Note: the PDK is modified. The flow below ran on ASAP7 with modified .lib files, in which the cells' delays, pin capacitances and power were randomly rescaled. The results are therefore not those of the original ASAP7. The other PDK files (.lef, .gds, wire RC) are unchanged.

--- config.mk ---
export PLATFORM = asap7
export DESIGN_NAME = alu_issue_flat
export DESIGN_NICKNAME = d
export VERILOG_FILES = /design/src/rtl/alu_issue_if.sv /design/src/rtl/alu_issue.sv /design/src/flat_wrapper.sv
export SDC_FILE = /design/constraint.sdc
export NUM_CORES = 1
export LEC_CHECK = 0
export BUFFER_PORTS_ARGS = -buffer_cell BUFx2_ASAP7_75t_R
export CAP_MARGIN = 10
export CORE_MARGIN = 2
export CORE_UTILIZATION = 51
export CORNER = TC
export CTS_BUF_LIST = BUFx8_ASAP7_75t_R
export CTS_CLUSTER_SIZE = 28
export DETAILED_ROUTE_END_ITERATION = 12
export PLACE_DENSITY_LB_ADDON = 0.05
export RECOVER_POWER = 100
export SYNTH_ARGS = -nofsm -noshare
export SYNTH_HDL_FRONTEND = slang
export SYNTH_SLANG_ARGS = --single-unit
export TC_NLDM_LIB_FILES = /design/modified/asap7sc7p5t_AO_RVT_TT_nldm_211120.lib /design/modified/asap7sc7p5t_INVBUF_RVT_TT_nldm_220122.lib /design/modified/asap7sc7p5t_OA_RVT_TT_nldm_211120.lib /design/modified/asap7sc7p5t_SIMPLE_RVT_TT_nldm_211120.lib /design/modified/asap7sc7p5t_SEQ_RVT_TT_nldm_220123.lib
--- constraint.sdc ---
# times in ps, capacitances in fF
create_clock -name phi1 -period 300 [get_ports phi1]
set_input_delay 60 -clock phi1 [delete_from_list [all_inputs] [get_ports phi1]]
set_output_delay 60 -clock phi1 [all_outputs]
set_load 2 [all_outputs]
--- src/rtl/alu_issue_if.sv ---
// Request channel between an instruction sequencer (master) and alu_issue (slave).
// Also carries the shared ALU width/opcode/flag-position macros.
`ifndef ALU_ISSUE_DEFS
`define ALU_ISSUE_DEFS
`define REG_WIDTH 8
`define OPP_WIDTH 4
`define SUM   4'h0
`define AND   4'h1
`define OR    4'h2
`define XOR   4'h3
`define SR    4'h4
`define CARRY 0
`define ZERO  1
`define NEG   7
`endif

interface alu_issue_if;
    logic                  req_valid;
    logic                  req_ready;
    logic [`OPP_WIDTH-1:0] req_func;
    logic [`REG_WIDTH-1:0] req_a;
    logic [`REG_WIDTH-1:0] req_b;
    logic [1:0]            req_dst;

    modport master (
        output req_valid, req_func, req_a, req_b, req_dst,
        input  req_ready
    );

    modport slave (
        input  req_valid, req_func, req_a, req_b, req_dst,
        output req_ready
    );
endinterface

--- src/rtl/alu_issue.sv ---
// Issues one operation at a time to a handshaked ALU and writes back result and flags.
// Optional feature: define ALU_ISSUE_TIMEOUT_EN to enable the handshake timeout and err flag.
`ifndef ALU_ISSUE_DEFS
`define ALU_ISSUE_DEFS
`define REG_WIDTH 8
`define OPP_WIDTH 4
`define SUM   4'h0
`define AND   4'h1
`define OR    4'h2
`define XOR   4'h3
`define SR    4'h4
`define CARRY 0
`define ZERO  1
`define NEG   7
`endif

module alu_issue #(
    parameter int                    TIMEOUT_CYCLES = 8,
    parameter logic [`OPP_WIDTH-1:0] IDLE_FUNC      = {`OPP_WIDTH{1'b1}}
) (
    input  logic                  phi1,
    input  logic                  reset_n,
    alu_issue_if.slave            req,
    output logic [`REG_WIDTH-1:0] alu_a,
    output logic [`REG_WIDTH-1:0] alu_b,
    output logic [`OPP_WIDTH-1:0] alu_func,
    output logic [`REG_WIDTH-1:0] alu_status_in,
    input  logic [`REG_WIDTH-1:0] alu_dout,
    input  logic [`REG_WIDTH-1:0] alu_status_out,
    input  logic                  alu_wout,
    output logic                  wb_valid,
    output logic [1:0]            wb_dst,
    output logic [`REG_WIDTH-1:0] wb_data,
    output logic [`REG_WIDTH-1:0] status_reg,
    output logic                  err,
    input  logic                  err_clr
);

    typedef enum logic [1:0] {
        IDLE,
        WAIT,
        GAP
    } state_t;

    state_t     state;
    logic [1:0] dst;

    // Flag bits the issuer does not own are read only for their own sake.
    logic unused_inputs;
    assign unused_inputs = &{1'b0, alu_status_out, err_clr};

    assign req.req_ready = (state == IDLE);

`ifdef ALU_ISSUE_TIMEOUT_EN
    logic [7:0] tmo_cnt;
    logic       tmo_hit;

    // Counter holds cycles already spent, so this is the cycle that reaches the limit.
    assign tmo_hit = (tmo_cnt == 8'(TIMEOUT_CYCLES - 1));
`else
    assign err = 1'b0;
`endif

    always_ff @(posedge phi1 or negedge reset_n) begin
        if (!reset_n) begin
            state         <= IDLE;
            dst           <= '0;
            alu_a         <= '0;
            alu_b         <= '0;
            alu_func      <= IDLE_FUNC;
            alu_status_in <= '0;
            wb_valid      <= 1'b0;
            wb_dst        <= '0;
            wb_data       <= '0;
            status_reg    <= '0;
`ifdef ALU_ISSUE_TIMEOUT_EN
            err           <= 1'b0;
            tmo_cnt       <= '0;
`endif
        end else begin
            wb_valid <= 1'b0;
`ifdef ALU_ISSUE_TIMEOUT_EN
            // NOTE: a timeout later in this block overrides this clear, since the last non-blocking write wins.
            if (err_clr) err <= 1'b0;
            if (state != IDLE) tmo_cnt <= tmo_cnt + 8'd1;
`endif
            case (state)
                IDLE: begin
                    if (req.req_valid) begin
                        alu_a         <= req.req_a;
                        alu_b         <= req.req_b;
                        alu_func      <= req.req_func;
                        dst           <= req.req_dst;
                        alu_status_in <= status_reg;
                        state         <= WAIT;
`ifdef ALU_ISSUE_TIMEOUT_EN
                        tmo_cnt       <= '0;
`endif
                    end
                end

                WAIT: begin
                    if (alu_wout) begin
                        wb_valid <= 1'b1;
                        wb_data  <= alu_dout;
                        wb_dst   <= dst;
                        alu_func <= IDLE_FUNC;
                        status_reg[`ZERO] <= alu_status_out[`ZERO];
                        status_reg[`NEG]  <= alu_status_out[`NEG];
                        if (alu_func == `SUM || alu_func == `SR)
                            status_reg[`CARRY] <= alu_status_out[`CARRY];
                        state <= GAP;
`ifdef ALU_ISSUE_TIMEOUT_EN
                        tmo_cnt <= '0;
                    end else if (tmo_hit) begin
                        err      <= 1'b1;
                        alu_func <= IDLE_FUNC;
                        state    <= IDLE;
`endif
                    end
                end

                GAP: begin
                    // Wait for the ALU to drop done so a stale wout cannot complete the next op.
                    if (!alu_wout) begin
                        state <= IDLE;
`ifdef ALU_ISSUE_TIMEOUT_EN
                    end else if (tmo_hit) begin
                        err      <= 1'b1;
                        alu_func <= IDLE_FUNC;
                        state    <= IDLE;
`endif
                    end
                end

                default: state <= IDLE;
            endcase
        end
    end

endmodule
--- src/flat_wrapper.sv ---
// flat-port wrapper written by rule: the top's interface ports become plain ports
module alu_issue_flat 
#(
    parameter int                    TIMEOUT_CYCLES = 8,
    parameter logic [`OPP_WIDTH-1:0] IDLE_FUNC      = {`OPP_WIDTH{1'b1}}
)
  (phi1, reset_n, alu_a, alu_b, alu_func, alu_status_in, alu_dout, alu_status_out, alu_wout, wb_valid, wb_dst, wb_data, status_reg, err, err_clr, req_req_valid, req_req_func, req_req_a, req_req_b, req_req_dst, req_req_ready);
  alu_issue_if req_i ();
  input  logic phi1;
  input  logic reset_n;
  output logic [`REG_WIDTH-1:0] alu_a;
  output logic [`REG_WIDTH-1:0] alu_b;
  output logic [`OPP_WIDTH-1:0] alu_func;
  output logic [`REG_WIDTH-1:0] alu_status_in;
  input  logic [`REG_WIDTH-1:0] alu_dout;
  input  logic [`REG_WIDTH-1:0] alu_status_out;
  input  logic alu_wout;
  output logic wb_valid;
  output logic [1:0] wb_dst;
  output logic [`REG_WIDTH-1:0] wb_data;
  output logic [`REG_WIDTH-1:0] status_reg;
  output logic err;
  input  logic err_clr;
  input wire logic [$bits(req_i.req_valid)-1:0] req_req_valid;
  input wire logic [$bits(req_i.req_func)-1:0] req_req_func;
  input wire logic [$bits(req_i.req_a)-1:0] req_req_a;
  input wire logic [$bits(req_i.req_b)-1:0] req_req_b;
  input wire logic [$bits(req_i.req_dst)-1:0] req_req_dst;
  output wire logic [$bits(req_i.req_ready)-1:0] req_req_ready;
  assign req_i.req_valid = req_req_valid;
  assign req_i.req_func = req_req_func;
  assign req_i.req_a = req_req_a;
  assign req_i.req_b = req_req_b;
  assign req_i.req_dst = req_req_dst;
  assign req_req_ready = req_i.req_ready;
  alu_issue #(.TIMEOUT_CYCLES(TIMEOUT_CYCLES), .IDLE_FUNC(IDLE_FUNC)) u_core (.phi1(phi1), .reset_n(reset_n), .req(req_i), .alu_a(alu_a), .alu_b(alu_b), .alu_func(alu_func), .alu_status_in(alu_status_in), .alu_dout(alu_dout), .alu_status_out(alu_status_out), .alu_wout(alu_wout), .wb_valid(wb_valid), .wb_dst(wb_dst), .wb_data(wb_data), .status_reg(status_reg), .err(err), .err_clr(err_clr));
endmodule
--- asap7_excerpts/config.mk ---
# Some lines of asap7/config.mk
# The design's config.mk overrides what is set with ?=.
export DONT_USE_CELLS          = *x1p*_ASAP7* *xp*_ASAP7*
export DONT_USE_CELLS          += SDF* ICG*
export MIN_ROUTING_LAYER       ?= M2
export MIN_CLK_ROUTING_LAYER   ?= M4
export MAX_ROUTING_LAYER       ?= M7
--- asap7_excerpts/tech.lef ---
# Some lines of asap7/lef/asap7_tech_1x_201209.lef
LAYER M1
  TYPE ROUTING ;
  DIRECTION VERTICAL ;
  PITCH 0.036 ;
  WIDTH 0.018 ;
END M1
LAYER M2
  TYPE ROUTING ;
  DIRECTION HORIZONTAL ;
  WIDTH 0.018 ;
  PITCH 0.045 0.036 ;
END M2
LAYER M3
  TYPE ROUTING ;
  DIRECTION VERTICAL ;
  PITCH 0.036 ;
  WIDTH 0.018 ;
END M3
LAYER M4
  TYPE ROUTING ;
  DIRECTION HORIZONTAL ;
  PITCH 0.048 ;
  WIDTH 0.024 ;
END M4
LAYER M5
  TYPE ROUTING ;
  DIRECTION VERTICAL ;
  PITCH 0.048 ;
  WIDTH 0.024 ;
END M5
LAYER M6
  TYPE ROUTING ;
  DIRECTION HORIZONTAL ;
  PITCH 0.064 ;
  WIDTH 0.032 ;
END M6
LAYER M7
  TYPE ROUTING ;
  DIRECTION VERTICAL ;
  PITCH 0.064 ;
  WIDTH 0.032 ;
  TYPE ROUTING ;
  DIRECTION VERTICAL ;
END M7
# Some lines of asap7/lef/asap7sc7p5t_28_R_1x_220121a.lef
SITE asap7sc7p5t
  CLASS CORE ;
  SIZE 0.054 BY 0.270 ;
END asap7sc7p5t
--- asap7_excerpts/setRC.tcl ---
# Some lines of asap7/setRC.tcl
# Resistance in kohm and capacitance in fF, per um of wire. Final timing uses extracted values instead.
set_layer_rc -layer M2 -resistance 4.62311E-02 -capacitance 1.84542E-01
set_layer_rc -layer M3 -resistance 3.63251E-02 -capacitance 1.53955E-01
set_layer_rc -layer M4 -resistance 2.03083E-02 -capacitance 1.89434E-01
set_layer_rc -layer M5 -resistance 1.93005E-02 -capacitance 1.71593E-01
set_layer_rc -layer M6 -resistance 1.18619E-02 -capacitance 1.76146E-01
set_layer_rc -layer M7 -resistance 1.25311E-02 -capacitance 1.47030E-01
set_wire_rc -signal -resistance 3.23151E-02 -capacitance 1.73323E-01
set_wire_rc -clock -resistance 5.13971E-02 -capacitance 1.44549E-01
--- asap7_excerpts/modified/cells.lib ---
/* Modified .lib (not the original ASAP7 values) */
/* Excerpt of the modified library that the flow read. It holds, for a selection of cell families,
   the type with the most total area after synthesis of the first run. Some cells of the worst setup
   path after layout of the first run are included. Some of that path's arcs have their delay table,
   with only the index points near the path's slews and loads. Further tables are examples, with
   their first few index points only. Units and nominal conditions, the same in each file, are given
   once. Everything else is left out. */
/* /design/modified/asap7sc7p5t_AO_RVT_TT_nldm_211120.lib (modified) */
library (asap7sc7p5t_AO_RVT_TT_nldm_211120) {
  delay_model : table_lookup;
  capacitive_load_unit (1,ff);
  leakage_power_unit : "1pW";
  time_unit : "1ps";
  voltage_unit : "1V";
  nom_voltage : 0.7;
  lu_table_template (delay_template_7x7_x1) {
    variable_1 : input_net_transition;
    variable_2 : total_output_net_capacitance;
  }
  cell (AO21x1_ASAP7_75t_R) {
    area : 0.08748;
    leakage_power () {
      value : 84.9331;
    }
    pin (Y) {
      direction : output;
      function : "(A1 * A2) + (B)";
      timing () {
        related_pin : "A1";
        timing_sense : positive_unate;
        timing_type : combinational;
        cell_rise (delay_template_7x7_x1) {
          index_1 ("5, 10");
          index_2 ("0.72, 1.44");
          values ( \
            "24.233, 28.9894", \
            "25.8432, 30.5973" \
          );
        }
      }
    }
    pin (A1) {
      direction : input;
      capacitance : 0.517103;
      rise_capacitance : 0.517103;
      fall_capacitance : 0.509155;
    }
    pin (A2) {
      direction : input;
      capacitance : 0.530119;
      rise_capacitance : 0.530119;
      fall_capacitance : 0.529737;
    }
    pin (B) {
      direction : input;
      capacitance : 0.530785;
      rise_capacitance : 0.524994;
      fall_capacitance : 0.530785;
    }
  }
}
/* /design/modified/asap7sc7p5t_INVBUF_RVT_TT_nldm_220122.lib (modified) */
library (asap7sc7p5t_INVBUF_RVT_TT_nldm_211120) {
  lu_table_template (delay_template_7x7_x1) {
    variable_1 : input_net_transition;
    variable_2 : total_output_net_capacitance;
  }
  power_lut_template (power_template_7x7_x1) {
    variable_1 : input_transition_time;
    variable_2 : total_output_net_capacitance;
  }
  cell (BUFx2_ASAP7_75t_R) {
    area : 0.0729;
    leakage_power () {
      value : 111.869;
    }
    pin (Y) {
      direction : output;
      function : "A";
    }
    pin (A) {
      direction : input;
      capacitance : 0.560993;
      rise_capacitance : 0.560993;
      fall_capacitance : 0.560941;
    }
  }
  cell (BUFx6f_ASAP7_75t_R) {
    area : 0.1458;
    pin (Y) {
      direction : output;
      function : "A";
      timing () {
        related_pin : "A";
        timing_sense : positive_unate;
        timing_type : combinational;
        cell_fall (delay_template_7x7_x1) {
          index_1 ("10, 20, 40, 80");
          index_2 ("2.88, 5.76");
          values ( \
            "27.5898, 31.1005", \
            "33.1662, 36.6271", \
            "42.547, 46.1796", \
            "55.5025, 59.4567" \
          );
        }
      }
    }
    pin (A) {
      direction : input;
      capacitance : 1.26301;
      rise_capacitance : 1.26177;
      fall_capacitance : 1.26301;
    }
  }
  cell (INVx1_ASAP7_75t_R) {
    area : 0.04374;
    leakage_power () {
      value : 24.0446;
    }
    pin (Y) {
      direction : output;
      function : "!A";
      timing () {
        related_pin : "A";
        timing_sense : negative_unate;
        timing_type : combinational;
        cell_rise (delay_template_7x7_x1) {
          index_1 ("5, 10");
          index_2 ("0.72, 1.44, 2.88");
          values ( \
            "7.66694, 10.9238, 17.2888", \
            "9.65629, 12.8936, 19.2173" \
          );
        }
      }
      internal_power () {
        related_pin : "A";
        rise_power (power_template_7x7_x1) {
          index_1 ("5, 10, 20");
          index_2 ("0.72, 1.44");
          values ( \
            "0.18358, 0.188383", \
            "0.175518, 0.180049", \
            "0.172691, 0.175556" \
          );
        }
      }
    }
    pin (A) {
      direction : input;
      capacitance : 0.669522;
      rise_capacitance : 0.669522;
      fall_capacitance : 0.669219;
    }
  }
}
/* /design/modified/asap7sc7p5t_OA_RVT_TT_nldm_211120.lib (modified) */
library (asap7sc7p5t_OA_RVT_TT_nldm_211120) {
  lu_table_template (delay_template_7x7_x1) {
    variable_1 : input_net_transition;
    variable_2 : total_output_net_capacitance;
  }
  cell (OA22x2_ASAP7_75t_R) {
    area : 0.1458;
    leakage_power () {
      value : 173.658;
    }
    pin (Y) {
      direction : output;
      function : "(A1 * B1) + (A1 * B2) + (A2 * B1) + (A2 * B2)";
      timing () {
        related_pin : "A1";
        timing_sense : positive_unate;
        timing_type : combinational;
        cell_rise (delay_template_7x7_x1) {
          index_1 ("5, 10, 20");
          index_2 ("1.44, 2.88, 5.76");
          values ( \
            "36.4242, 42.5423, 53.0744", \
            "38.8978, 44.996, 55.5352", \
            "44.4772, 50.5598, 61.0795" \
          );
        }
      }
    }
    pin (A1) {
      direction : input;
      capacitance : 0.645737;
      rise_capacitance : 0.637881;
      fall_capacitance : 0.645737;
    }
    pin (A2) {
      direction : input;
      capacitance : 0.691318;
      rise_capacitance : 0.691318;
      fall_capacitance : 0.690627;
    }
    pin (B1) {
      direction : input;
      capacitance : 0.590179;
      rise_capacitance : 0.590085;
      fall_capacitance : 0.590179;
    }
    pin (B2) {
      direction : input;
      capacitance : 0.654498;
      rise_capacitance : 0.654498;
      fall_capacitance : 0.646476;
    }
  }
}
/* /design/modified/asap7sc7p5t_SIMPLE_RVT_TT_nldm_211120.lib (modified) */
library (asap7sc7p5t_SIMPLE_RVT_TT_nldm_211120) {
  lu_table_template (delay_template_7x7_x1) {
    variable_1 : input_net_transition;
    variable_2 : total_output_net_capacitance;
  }
  power_lut_template (power_template_7x7_x1) {
    variable_1 : input_transition_time;
    variable_2 : total_output_net_capacitance;
  }
  cell (AND2x2_ASAP7_75t_R) {
    area : 0.08748;
    leakage_power () {
      value : 76.3909;
    }
    pin (Y) {
      direction : output;
      function : "(A * B)";
      timing () {
        related_pin : "A";
        timing_sense : positive_unate;
        timing_type : combinational;
        cell_fall (delay_template_7x7_x1) {
          index_1 ("5, 10, 20, 40");
          index_2 ("1.44, 2.88, 5.76");
          values ( \
            "24.79, 28.6736, 35.268", \
            "26.939, 30.9426, 37.442", \
            "31.5203, 35.3791, 41.9225", \
            "39.7546, 43.7245, 50.3323" \
          );
        }
      }
      internal_power () {
        related_pin : "B";
        rise_power (power_template_7x7_x1) {
          index_1 ("5, 10");
          index_2 ("1.44, 2.88, 5.76");
          values ( \
            "0.157587, 0.164722, 0.172027", \
            "0.154544, 0.1616, 0.169072" \
          );
        }
      }
    }
    pin (A) {
      direction : input;
      capacitance : 0.526825;
      rise_capacitance : 0.526825;
      fall_capacitance : 0.512412;
    }
    pin (B) {
      direction : input;
      capacitance : 0.573691;
      rise_capacitance : 0.573367;
      fall_capacitance : 0.573691;
    }
  }
  cell (NAND2x1_ASAP7_75t_R) {
    area : 0.08748;
    leakage_power () {
      value : 43.793;
    }
    pin (Y) {
      direction : output;
      function : "(!A) + (!B)";
      timing () {
        related_pin : "A";
        timing_sense : negative_unate;
        timing_type : combinational;
        cell_rise (delay_template_7x7_x1) {
          index_1 ("5, 10");
          index_2 ("0.72, 1.44, 2.88");
          values ( \
            "10.6884, 13.7415, 19.6965", \
            "12.4553, 15.6086, 21.5437" \
          );
        }
      }
    }
    pin (A) {
      direction : input;
      capacitance : 1.01989;
      rise_capacitance : 1.01989;
      fall_capacitance : 0.98259;
    }
    pin (B) {
      direction : input;
      capacitance : 1.02004;
      rise_capacitance : 1.01851;
      fall_capacitance : 1.02004;
    }
  }
  cell (NOR2x1_ASAP7_75t_R) {
    area : 0.08748;
    leakage_power () {
      value : 54.1614;
    }
    pin (Y) {
      direction : output;
      function : "(!A * !B)";
      timing () {
        related_pin : "A";
        timing_sense : negative_unate;
        timing_type : combinational;
        cell_rise (delay_template_7x7_x1) {
          index_1 ("5, 10");
          index_2 ("0.72, 1.44");
          values ( \
            "13.8642, 18.0554", \
            "16.1104, 20.3346" \
          );
        }
      }
    }
    pin (A) {
      direction : input;
      capacitance : 1.26171;
      rise_capacitance : 1.21432;
      fall_capacitance : 1.26171;
    }
    pin (B) {
      direction : input;
      capacitance : 1.28165;
      rise_capacitance : 1.28165;
      fall_capacitance : 1.27853;
    }
  }
  cell (OR4x1_ASAP7_75t_R) {
    area : 0.10206;
    leakage_power () {
      value : 57.7375;
    }
    pin (Y) {
      direction : output;
      function : "(A) + (B) + (C) + (D)";
      timing () {
        related_pin : "A";
        timing_sense : positive_unate;
        timing_type : combinational;
        cell_rise (delay_template_7x7_x1) {
          index_1 ("5, 10");
          index_2 ("0.72, 1.44");
          values ( \
            "14.5762, 17.8872", \
            "16.4067, 19.702" \
          );
        }
      }
    }
    pin (A) {
      direction : input;
      capacitance : 0.661754;
      rise_capacitance : 0.661754;
      fall_capacitance : 0.657673;
    }
    pin (B) {
      direction : input;
      capacitance : 0.612559;
      rise_capacitance : 0.600592;
      fall_capacitance : 0.612559;
    }
    pin (C) {
      direction : input;
      capacitance : 0.608032;
      rise_capacitance : 0.596102;
      fall_capacitance : 0.608032;
    }
    pin (D) {
      direction : input;
      capacitance : 0.629628;
      rise_capacitance : 0.615819;
      fall_capacitance : 0.629628;
    }
  }
  cell (TIEHIx1_ASAP7_75t_R) {
    area : 0.04374;
    leakage_power () {
      value : 0.377038;
    }
    pin (H) {
      direction : output;
      function : "1";
    }
  }
  cell (XOR2x2_ASAP7_75t_R) {
    area : 0.16038;
    leakage_power () {
      value : 179.471;
    }
    pin (Y) {
      direction : output;
      function : "(A * !B) + (!A * B)";
      timing () {
        related_pin : "A";
        timing_sense : positive_unate;
        timing_type : combinational;
        when : "!B";
        cell_rise (delay_template_7x7_x1) {
          index_1 ("5, 10, 20");
          index_2 ("1.44, 2.88, 5.76");
          values ( \
            "26.6529, 31.1731, 38.92", \
            "28.0487, 32.5658, 40.3126", \
            "30.6367, 35.1327, 42.8525" \
          );
        }
      }
    }
    pin (A) {
      direction : input;
      capacitance : 1.18788;
      rise_capacitance : 1.0825;
      fall_capacitance : 1.18788;
    }
    pin (B) {
      direction : input;
      capacitance : 1.25392;
      rise_capacitance : 1.25392;
      fall_capacitance : 1.24399;
    }
  }
}
/* /design/modified/asap7sc7p5t_SEQ_RVT_TT_nldm_220123.lib (modified) */
library (asap7sc7p5t_SEQ_RVT_TT_nldm_220123) {
  lu_table_template (delay_template_7x7) {
    variable_1 : input_net_transition;
    variable_2 : total_output_net_capacitance;
  }
  power_lut_template (passive_power_template_7x1) {
    variable_1 : input_transition_time;
  }
  cell (DFFASRHQNx1_ASAP7_75t_R) {
    area : 0.37908;
    leakage_power () {
      value : 121.193;
    }
    pin (QN) {
      direction : output;
      function : "IQN";
      timing () {
        related_pin : "CLK";
        timing_sense : non_unate;
        timing_type : rising_edge;
        cell_fall (delay_template_7x7) {
          index_1 ("10, 20, 40");
          index_2 ("1.44, 2.88, 5.76");
          values ( \
            "52.675, 60.672, 72.4896", \
            "55.6309, 63.6295, 75.4492", \
            "60.6161, 68.617, 80.4403" \
          );
        }
      }
    }
    pin (CLK) {
      direction : input;
      capacitance : 0.425867;
      rise_capacitance : 0.425867;
      fall_capacitance : 0.424208;
      internal_power () {
        when : "(!D * !RESETN * !SETN * !QN)";
        rise_power (passive_power_template_7x1) {
          index_1 ("5, 10, 20");
          values ( \
            "0.275024, 0.272031, 0.267005" \
          );
        }
      }
    }
    pin (D) {
      direction : input;
      capacitance : 0.516745;
      rise_capacitance : 0.516745;
      fall_capacitance : 0.514055;
    }
    pin (RESETN) {
      direction : input;
      capacitance : 0.680607;
      rise_capacitance : 0.680607;
      fall_capacitance : 0.678338;
    }
    pin (SETN) {
      direction : input;
      capacitance : 0.993094;
      rise_capacitance : 0.991061;
      fall_capacitance : 0.993094;
    }
    ff (IQN,IQNN) {
      clear : "!SETN";
      clocked_on : "CLK";
      next_state : "!D";
      preset : "!RESETN";
    }
  }
}
(results with the modified .lib)
# After elaboration in Yosys (flattened, before gate mapping)
# Cells that the tools add are included.
# word_totals
rom_bits	0
inputBits	43
register_bits	41
ram_bits	0
out_inout_bits	49
n_memories	0
latchBits	0
elab_cells	36
# op_classes
n_lt_le_gt_ge	0
n_div	0
n_bitwise	0
muxes	9
shift	0
n_eq_ne	6
addsub	0
reduce_logical	9
n_mul	0
# op_table
op	n
AND reduction 3 bit	3
2-to-1 mux 4 bit	2
case mux 4 bit (2 select lines)	1
2-to-1 mux 2 bit	3
!= test 2 bit (second input constant)	3
case mux 2 bit (3 select lines)	1
== test 4 x 3 -> 1 bit (second input constant)	1
zero test 4 bit	1
AND reduction 2 bit	2
== test 2 x 1 -> 1 bit (second input constant)	1
== test 2 bit (second input constant)	1
zero test 2 bit	1
2-to-1 mux 1 bit	2
nonzero test 2 bit	1
logical OR 1 bit	1

# Depth between registers and ports, before layout
# Gate-level depths: netlist of the first run.
# depth
ltp_word	3
depth_mapped	5
mapped_depth_nobuf	3

# Worst setup path after synthesis of the first run
# Ideal clock, no wire load.
# synth_timing
path_type	register to output
startpoint	register u_core.state[1]
endpoint	output port req_req_ready
arrival_ps	182.5
n_path_buf	2
required_time_ps	240.0
path_stages_with_launch	4
path_slack_ps	57.5
path_cell_list	DFFASRHQNx1 > BUFx6f > BUFx3 > AND2x2
# synth_between
elab_chain_cells	1
# synth_rtl
item	line_no	text
start: declaration	alu_issue.sv:45	state_t state;
start signal: assignment	alu_issue.sv:66	state <= IDLE;
start signal: assignment	alu_issue.sv:95	state <= WAIT;
start signal: assignment	alu_issue.sv:112	state <= GAP;
zero test 2 bit	alu_issue.sv:52	assign req.req_ready = (state == IDLE);
end: declaration	flat_wrapper.sv:29	output wire logic [$bits(req_i.req_ready)-1:0] req_req_ready;
# No other way between the ends.

# Final worst setup path of the first run
# Same ends and word-level chain as after synthesis.

# Use of the excerpt's cells after synthesis of the first run
# synth_cells_by_type
lib_cell	n	area_um2
DFFASRHQNx1	41	15.542
INVx1	39	1.706
AND2x2	18	1.575
AO21x1	18	1.575
BUFx2	13	0.948
BUFx6f	4	0.583
OA22x2	4	0.583
NAND2x1	5	0.437
XOR2x2	1	0.160
OR4x1	1	0.102
NOR2x1	1	0.087
TIEHIx1	1	0.044
types not in the excerpt (15)	44	4.826
all cells	190	28.169

# Cell delays on the worst setup path of the routed design of the first run
# With extracted wires. A load is pins plus wire; the timer also models wire resistance, so a delay can differ from the table's value at that load.
# layout_launch
path_type	register to output
launch_clock_arrival_ps	76.7
# layout_arcs
lib_cell	pins	edges	input_wire_delay_ps	input_slew_ps	load_cap_fF	arc_delay_ps
DFFASRHQNx1	CLK -> QN	rise -> fall	0.0	23.0	2.20	60.5
BUFx6f	A -> Y	fall -> fall	0.2	29.9	1.55	36.1
AND2x2	A -> Y	fall -> fall	0.1	11.0	1.54	27.6
BUFx6f	A -> Y	fall -> fall	0.2	14.0	2.31	29.1
# layout_path_end
arrival_ps	230.9
required_time_ps	240.0
path_slack_ps	9.1

(results with the modified .lib)
==> results of run 1 <==
logic make-up (layout without fill, tap and decap cells):
family | after synthesis | in the layout | share of synthesized area
AOI/OAI and AO/OA | 40 | 40 | 0.148
xor gates and xnor gates | 1 | 1 | 0.00569
DFF | 41 | 41 | 0.552
other | 2 | 52 | 0.00311
buffers and inverters | 63 | 132 | 0.141
and+or+nand+nor | 43 | 44 | 0.151
layer usage:
metal,vias to the layer above,wire length (um),track usage
M7,-,0,0
M6,0,0,0
M5,0,72,0.0417
M4,59,78,0.0355
M3,174,298,0.112
M2,1047,215,0.111
M1,771,-,-
worst max-delay path by stage:
stage | start | to | slack, ps | cells after the start
detailed placement | req_req_valid | u_core.alu_func[2]$_DFFE_PN1P_ | 8 | 4
finish | u_core.state[1]$_DFFE_PN0P_ | req_req_ready | 9 | 3
CTS | u_core.state[0]$_DFFE_PN0P_ | req_req_ready | 2 | 2
global placement | req_req_valid | u_core.alu_func[2]$_DFFE_PN1P_ | 11 | 4
global route | u_core.state[1]$_DFFE_PN0P_ | u_core.status_reg[7]$_DFFE_PN0P_ | 0.8 | 5
floorplan | u_core.state[1]$_DFFE_PN0P_ | req_req_ready | 58 | 3
cell type report:
class / instances / area (um^2) / share of cell area
clock buffer: 5 / 0.875 / 0.0234
clock inverter: 3 / 0.160 / 0.00430
inverter: 41 / 1.82 / 0.0488
multi-input combinational: 85 / 8.82 / 0.236
sequential: 41 / 15.5 / 0.416
tap: 52 / 1.52 / 0.0406
tie: 52 / 2.27 / 0.0609
timing repair buffer: 83 / 6.31 / 0.169
Yosys cell counts:
| master | number |
|---|---|
| AO21x2 | 10 |
| OR4x1 | 1 |
| BUFx3 | 4 |
| INVx2 | 2 |
| XOR2x2 | 1 |
| TIEHIx1 | 1 |
| INVx1 | 39 |
| OR3x1 | 1 |
| OA21x2 | 4 |
| TIELOx1 | 1 |
| BUFx2 | 13 |
| AND3x1 | 1 |
| AND2x2 | 18 |
| AND4x1 | 12 |
| AND3x4 | 1 |
| AND5x1 | 1 |
| OA211x2 | 1 |
| AO21x1 | 18 |
| NAND2x1 | 5 |
| AOI21x1 | 2 |
| AO31x2 | 1 |
| NOR2x1 | 1 |
| DFFASRHQNx1 | 41 |
| NAND3x1 | 2 |
| OA22x2 | 4 |
| BUFx12f | 1 |
| BUFx6f | 4 |
critical path, cell delays in order (launching register included):
cell and delay (ps):
DFFASRHQNx1 61, BUFx6f 36, AND2x2 28, BUFx6f 29
through the flow:
| stage | cell area [um^2] | total power [uW] | cells |
|---|---|---|---|
| after global routing | 37.3 | 933 | 362 |
| after global placement | 35.6 | 755 | 348 |
| after CTS | 36.9 | 887 | 358 |
| final | 37.3 | 898 | 362 |
| after floorplan | 30.4 | 658 | 240 |
| after detailed placement | 35.6 | 761 | 348 |
what timing repair did:
item	4_1_cts	5_1_grt
resized for setup	0	4
setup endpoints to repair	1	6
cloned	0	1
setup buffers	2	3
placed cells by master, fill, tap and decap left out, drive strengths merged, types with 3 or more instances in the layout:
| cell | n |
|---|---|
| AND4 | 12 |
| AND2 | 18 |
| TIEHI | 41 |
| DFFASRHQN | 41 |
| BUF | 88 |
| OA22 | 4 |
| NAND2 | 5 |
| TIELO | 11 |
| OA21 | 4 |
| AO21 | 28 |
| INV | 44 |
| AND3 | 3 |
power groups by stage:
stage	logic, uW	clock network [uW]	registers (uW)
6_report	461	122	315
5_1_grt	486	128	319
4_1_cts	447	123	318
3_5_place_dp	435	0	325
3_3_place_gp	432	0	324
2_1_floorplan	343	0	314
==> metrics.yaml, run 1 <==
port_buffers: 74
skew_ps: 3.22
end_kind: "primary output"
syn_inst: 190
cp.arrival_ps: 231
synth_area_per_cell_um2: 0.148
dieArea_um2: 131
p_leak_uw: 0.0151
grt_max_degree: 32
hold_ws_ps: 0.496
drive_above_1_share: 0.435
cts_buffers: 5
internal_power_uw: 598
grt_pass1_wl_um: 1010
finalWirelength_um: 664
post-route-period-util: 0.970
clk_latency_ps: 77
postRouteAntennaNets: 0
gp_routability_congestion: 0.544
finalSetupViolCount: 0
yosys.area.top_type_share: 0.552
num_rows: 26
syn_area_um2: 28.2
ir_drop_mv: 5.75
hold_violations: 0
final_nets: 352
worst_slew_pin_slew_ps: 189
setup_ws_ps: 9.12
cts.clk_slew.worst_paths_ps: 24
grt_pass1_vias: 1973
hold_path.class: "in2async"
core_area_um2: 51.6
outcome: "finished clean"
reg.largest.list: "u_core.alu_a: 8 flops, u_core.alu_b: 8 flops, u_core.wb_data: 8 flops"
clk_path_buf_depth: 2
track_usage: 0.0605
routedWlPerCell_um: 1.83
max_slew_margin: 0.410
tns_ps: 0
cts_sinks: 41
drv_cap: 0
yosysTopAreaCell: "DFFASRHQNx1"
fin_util: 0.724
drt_iter0_markers: 66
criticalPathCategory: "reg2out"
grt_overflow: 0
rr_startpoint: "u_core.state[1]$_DFFE_PN0P_"
cp.required_ps: 240
start_util: 0.546
synth_seq_cells: 41
clockRootBuffer: "BUFx8"
ys_warn_count: 1
rsz0062_at_grt: "no"
comb_power_share: 0.514
max_freq_mhz: 3440
p_per_area_nw_per_um2: 24100
place_ws_ps: 7.89
post_drt_via_cell_ratio: 5.67
hold_buffers: 0
hpwl_um: 510
seq_area_frac_synth: 0.552
pwr-share-clk: 0.136
io_pins: 92
area_delta_synth_final_pct: 32.5
reg2reg_depth: 5
die_h_um: 11.4
r2r_setup_slack_ps: 11
cts_tree: "done"
drv_slew: 0
synthTopCellsByArea: "DFFASRHQNx1, INVx1, AND2x2"
period_minus_slack_ps: 291
cp-start-kind: "flip-flop"
drc_errors: 0
reg2reg_to: "u_core.status_reg[1]$_DFFE_PN0P_"
p_sw_frac: 0.334
seqPwrFrac: 0.351
cts.htree.levels: 2
synth_cell_types: 27
dieWidth_um: 11.4
switching_power_uw: 300
dr.pass1.iters: 3
num-fill-cells: 298
diodes: 0
cp_max_fo: 2
via_count: 2051
Power figures use the tool's default switching activity.
==> run 2: changes to the inputs <==
- REMOVE_ABC_BUFFERS: unset -> 1
(results with the modified .lib)
==> metrics.yaml, run 2 (synthesized netlist as in run 1, its figures left out) <==
outcome: "finished clean"
end_kind: "primary output"
cts.clk_slew.worst_paths_ps: 24
cp-start-kind: "flip-flop"
grt_max_degree: 26
finalWirelength_um: 636
comb_power_share: 0.495
dieWidth_um: 11.4
post_drt_via_cell_ratio: 5.69
cts_buffers: 5
clk_latency_ps: 77
ir_drop_mv: 5.34
hold_path_end: "u_core.dst[1]$_DFFE_PN0P_"
drc_errors: 0
p_per_area_nw_per_um2: 24500
hold_ws_ps: 21.3
drive_above_1_share: 0.430
finalSetupViolCount: 0
cts_sinks: 41
cts.htree.levels: 2
worst_slew_pin_slew_ps: 119
p_leak_uw: 0.0156
clk_path_buf_depth: 2
die_h_um: 11.4
postRouteAntennaNets: 0
reg.largest.list: "u_core.alu_a: 8 flops, u_core.alu_b: 8 flops, u_core.wb_data: 8 flops"
r2r_setup_slack_ps: 9
dieArea_um2: 131
via_count: 2053
wl_m3_um: 265
min_from: "req_req_dst[1]"
reg2reg_depth: 4
skew_ps: 3.46
internal_power_uw: 622
cp.required_ps: 240
drt_iter0_markers: 61
period_minus_slack_ps: 294
num-fill-cells: 289
num_rows: 26
cp_max_fo: 2
rr_startpoint: "u_core.state[1]$_DFFE_PN0P_"
start_util: 0.546
m2_length_um: 217
seqPwrFrac: 0.347
final_cell_mix: "BUFx2, DFFASRHQNx1, TIEHIx1"
final_nets: 351
holdPathStages: 2
clockRootBuffer: "BUFx8"
cpMaxStageDelayCell: "DFFASRHQNx1"
hold_violations: 0
switching_power_uw: 295
cpMostUsedCell: "BUFx6f"
reg2reg_to: "u_core.alu_func[0]$_DFFE_PN1P_"
hold_path.class: "in2reg"
track_usage: 0.0585
critical_path.max_stage_delay_ps: 64
dr.pass1.iters: 3
grt_pass1_vias: 1858
cp.arrival_ps: 234
finalInstanceArea_um2: 37.5
m4WireLength_um: 86
placed_area_um2: 35.8
grt_pass1_wl_um: 991
diodes: 0
rsz0062_at_grt: "yes"
drv_cap: 0
max_freq_mhz: 3400
crit_chain: "BUFx6f, AND2x4, BUFx6f"
critPathTopFamily: "buffers and inverters"
port_buffers: 74
gp_routability_congestion: 0.526
core_area_um2: 51.6
max_slew_margin: 0.628
mostFrequentLayoutCell: "BUFx2"
post-route-period-util: 0.980
criticalPathCategory: "reg2out"
critPathBufInv: 2
drv_slew: 0
grt_overflow: 0
io_pins: 92
cts_tree: "done"
routedWlPerCell_um: 1.76
p_sw_frac: 0.321
area_delta_synth_final_pct: 33.0
hpwl_um: 507
pwr-share-clk: 0.158
==> run 2: what timing repair did <==
item,in CTS,in global routing
resized for setup,0,5
endpoints found under the setup margin,1,5
setup buffers,2,0
hold buffers,1,0
endpoints found under the hold margin,4,0
cloned,0,0
==> run 2: area by class of cell <==
class                           count  area [um^2]  share of cell area
Timing Repair Buffer               83         6.39               0.170
Tie cell                           52         2.27              0.0607
Multi-Input combinational cell     84         8.63               0.230
Clock inverter                      1       0.0583             0.00156
Clock buffer                        7         1.22              0.0327
Sequential cell                    41         15.5               0.415
Inverter                           41         1.82              0.0487
Tap cell                           52         1.52              0.0405
==> run 2: worst max path at each step <==
stage	start	to	slack [ps]	cells past startpoint
floorplan	u_core.state[1]$_DFFE_PN0P_	u_core.alu_func[0]$_DFFE_PN1P_	-9	3
global placement	req_req_valid	u_core.alu_func[2]$_DFFE_PN1P_	10	4
detailed placement	req_req_valid	u_core.alu_func[3]$_DFFE_PN1P_	9	4
CTS	u_core.state[1]$_DFFE_PN0P_	u_core.alu_func[0]$_DFFE_PN1P_	1	4
global route	u_core.state[1]$_DFFE_PN0P_	req_req_ready	-1	3
finish	u_core.state[1]$_DFFE_PN0P_	req_req_ready	6	3
==> run 2: worst register-to-register path, stage by stage (launching register included) <==
cell and delay (ps):
DFFASRHQNx1 62, BUFx6f 40, AND3x4 62, AO31x2 67, OA22x2 44
==> run 2: per-layer routing <==
layer,vias to the layer above,global-route usage,part of all wire
M1,768,-,-
M2,1061,0.119,0.34
M3,171,0.0999,0.42
M4,53,0.0364,0.14
M5,0,0.0368,0.10
M6,0,0,0
M7,-,0,0
==> run 2: power groups by stage <==
stage / Sequential [uW] / Clock, uW / Combinational, uW
finish: 318 / 145 / 454
global route: 322 / 152 / 478
CTS: 317 / 146 / 451
detailed placement: 327 / 0 / 437
global placement: 325 / 0 / 436
floorplan: 329 / 0 / 285
==> run 2: stage by stage <==
| step | instances | utilization | setup TNS (ps) | power (uW) | setup WS, ps |
|---|---|---|---|---|---|
| floorplan | 218 | - | -37.1 | 614 | -9.28 |
| global placement | 350 | 0.694 | 0 | 760 | 10.5 |
| detailed placement | 350 | 0.694 | 0 | 764 | 9.38 |
| global route | 361 | 0.727 | -1.86 | 952 | -1.33 |
| CTS | 361 | 0.723 | 0 | 914 | 1.18 |
| finish | 361 | 0.727 | 0 | 917 | 6.04 |
==> run 3: changes to the inputs <==
- CAP_MARGIN: 10 -> unset
- CELL_PAD_IN_SITES_DETAIL_PLACEMENT: unset -> 1
- CELL_PAD_IN_SITES_GLOBAL_PLACEMENT: unset -> 1
- CORE_UTILIZATION: 51 -> 39
- CTS_CLUSTER_SIZE: 28 -> unset
(results with the modified .lib)
==> metrics.yaml, run 3 (synthesized netlist as in run 1, its figures left out) <==
outcome: "finished clean"
finalSetupViolCount: 0
cp.required_ps: 240
tns_ps: 0
cp-start-kind: "flip-flop"
cts_sinks: 41
diodes: 0
critPathBufInv: 2
r2r_setup_slack_ps: 15
criticalPathCategory: "reg2out"
switching_power_uw: 293
final_cell_mix: "BUFx2, DFFASRHQNx1, TIEHIx1"
num_rows: 30
drt_iter0_markers: 48
drive_above_1_share: 0.436
pwr-share-clk: 0.158
grt_overflow: 0
clockRootBuffer: "BUFx8"
track_usage: 0.0537
cts_tree: "done"
placed_area_um2: 36.4
core_area_um2: 68.2
mostFrequentLayoutCell: "BUFx2"
io_pins: 92
cpMaxStageDelayCell: "DFFASRHQNx1"
rsz0062_at_grt: "no"
place_ws_ps: 17.6
max_freq_mhz: 3440
period_minus_slack_ps: 290
grt_pass1_vias: 2036
setup_ws_ps: 9.58
reg.largest.list: "u_core.alu_a: 8 flops, u_core.alu_b: 8 flops, u_core.wb_data: 8 flops"
post-route-period-util: 0.968
end_kind: "primary output"
worst_slew_pin_slew_ps: 112
crit_chain: "BUFx6f, AND2x2, BUFx3"
seqPwrFrac: 0.345
cts.htree.levels: 2
dieArea_um2: 156
skew_ps: 3.01
cp.arrival_ps: 230
dieWidth_um: 12.5
gp_routability_congestion: 0.542
post_drt_via_cell_ratio: 5.28
critical_path.max_stage_delay_ps: 60
cts.clk_slew.worst_paths_ps: 24
ir_drop_mv: 4.78
grt_pass1_wl_um: 1040
hold_path.class: "in2reg"
clk_path_buf_depth: 2
clk_latency_ps: 76
dr.pass1.iters: 4
grt_max_degree: 19
die_h_um: 12.5
fin_util: 0.556
hold_violations: 0
p_leak_uw: 0.0158
p_per_area_nw_per_um2: 24200
num-fill-cells: 530
final_cells: 374
final_nets: 356
finalInstanceArea_um2: 37.9
drc_errors: 0
critPathTopFamily: "buffers and inverters"
comb_power_share: 0.497
via_count: 1976
area_delta_synth_final_pct: 34.7
postRouteAntennaNets: 0
cts_buffers: 5
port_buffers: 74
finalWirelength_um: 671
p_sw_frac: 0.320
start_util: 0.413
internal_power_uw: 623
routedWlPerCell_um: 1.79
place_inst: 361
drv_cap: 0
max_slew_margin: 0.651
hpwl_um: 552
drv_slew: 0
cp_max_fo: 2
[run 3: cell count changes in the layout (fill, tap and decap cells not counted), sizes merged]
cell  previous run  this run
BUF             90        95
[run 3: worst paths after layout]
kind	from	endpoint	depth (start not counted)
hold reg to reg	u_core.wb_dst[0]$_DFFE_PN0P_	u_core.wb_dst[0]$_DFFE_PN0P_	1
min in group asynchronous	reset_n	u_core.wb_data[1]$_DFFE_PN0P_	2
hold / removal	req_req_dst[1]	u_core.dst[1]$_DFFE_PN0P_	2
setup / recovery	u_core.state[1]$_DFFE_PN0P_	req_req_ready	3
max in group asynchronous	reset_n	u_core.alu_func[0]$_DFFE_PN1P_	3
setup reg to reg	u_core.state[1]$_DFFE_PN0P_	u_core.alu_func[3]$_DFFE_PN1P_	4
[run 3: power by group through the flow]
| stage | logic [uW] | registers [uW] | clock network, uW |
|---|---|---|---|
| 2_1_floorplan | 285 | 329 | 0 |
| 3_3_place_gp | 446 | 326 | 0 |
| 3_5_place_dp | 449 | 328 | 0 |
| 4_1_cts | 462 | 319 | 147 |
| 5_1_grt | 483 | 321 | 151 |
| 6_report | 455 | 316 | 144 |
[run 3: routing by layer]
metal | part of all wire | up-vias | wire [um] | GRT usage
M7 | 0 | - | 0 | 0
M6 | 0 | 0 | 0 | 0
M5 | 0.079 | 0 | 53 | 0.0219
M4 | 0.13 | 50 | 87 | 0.0359
M3 | 0.43 | 121 | 291 | 0.102
M2 | 0.36 | 1027 | 239 | 0.105
M1 | - | 778 | - | -
[run 3: what timing repair did]
item	CTS	global route
endpoints found under the hold margin	3	0
setup buffers	2	2
endpoints found under the setup margin	1	1
gates resized for setup	0	1
hold buffers	1	0
[run 3: layout make-up]
class                   count  area [um^2]  area share
flip-flops and latches     41         15.5       0.410
repair buffers             88         6.71       0.177
well taps                  60         1.75      0.0461
tie cells                  52         2.27      0.0600
clock inverters             1       0.0583     0.00154
clock buffers               7         1.22      0.0323
multi-input cells          84         8.57       0.226
inverters                  41         1.81      0.0477
[run 3: per-stage QoR]
| stage | hold slack [ps] | total power (uW) |
|---|---|---|
| after global placement | 58.3 | 772 |
| after global routing | 20.2 | 955 |
| final | 21.8 | 916 |
| after CTS | 20.5 | 928 |
| after floorplan | 36.5 | 614 |
| after detailed placement | 58.4 | 777 |
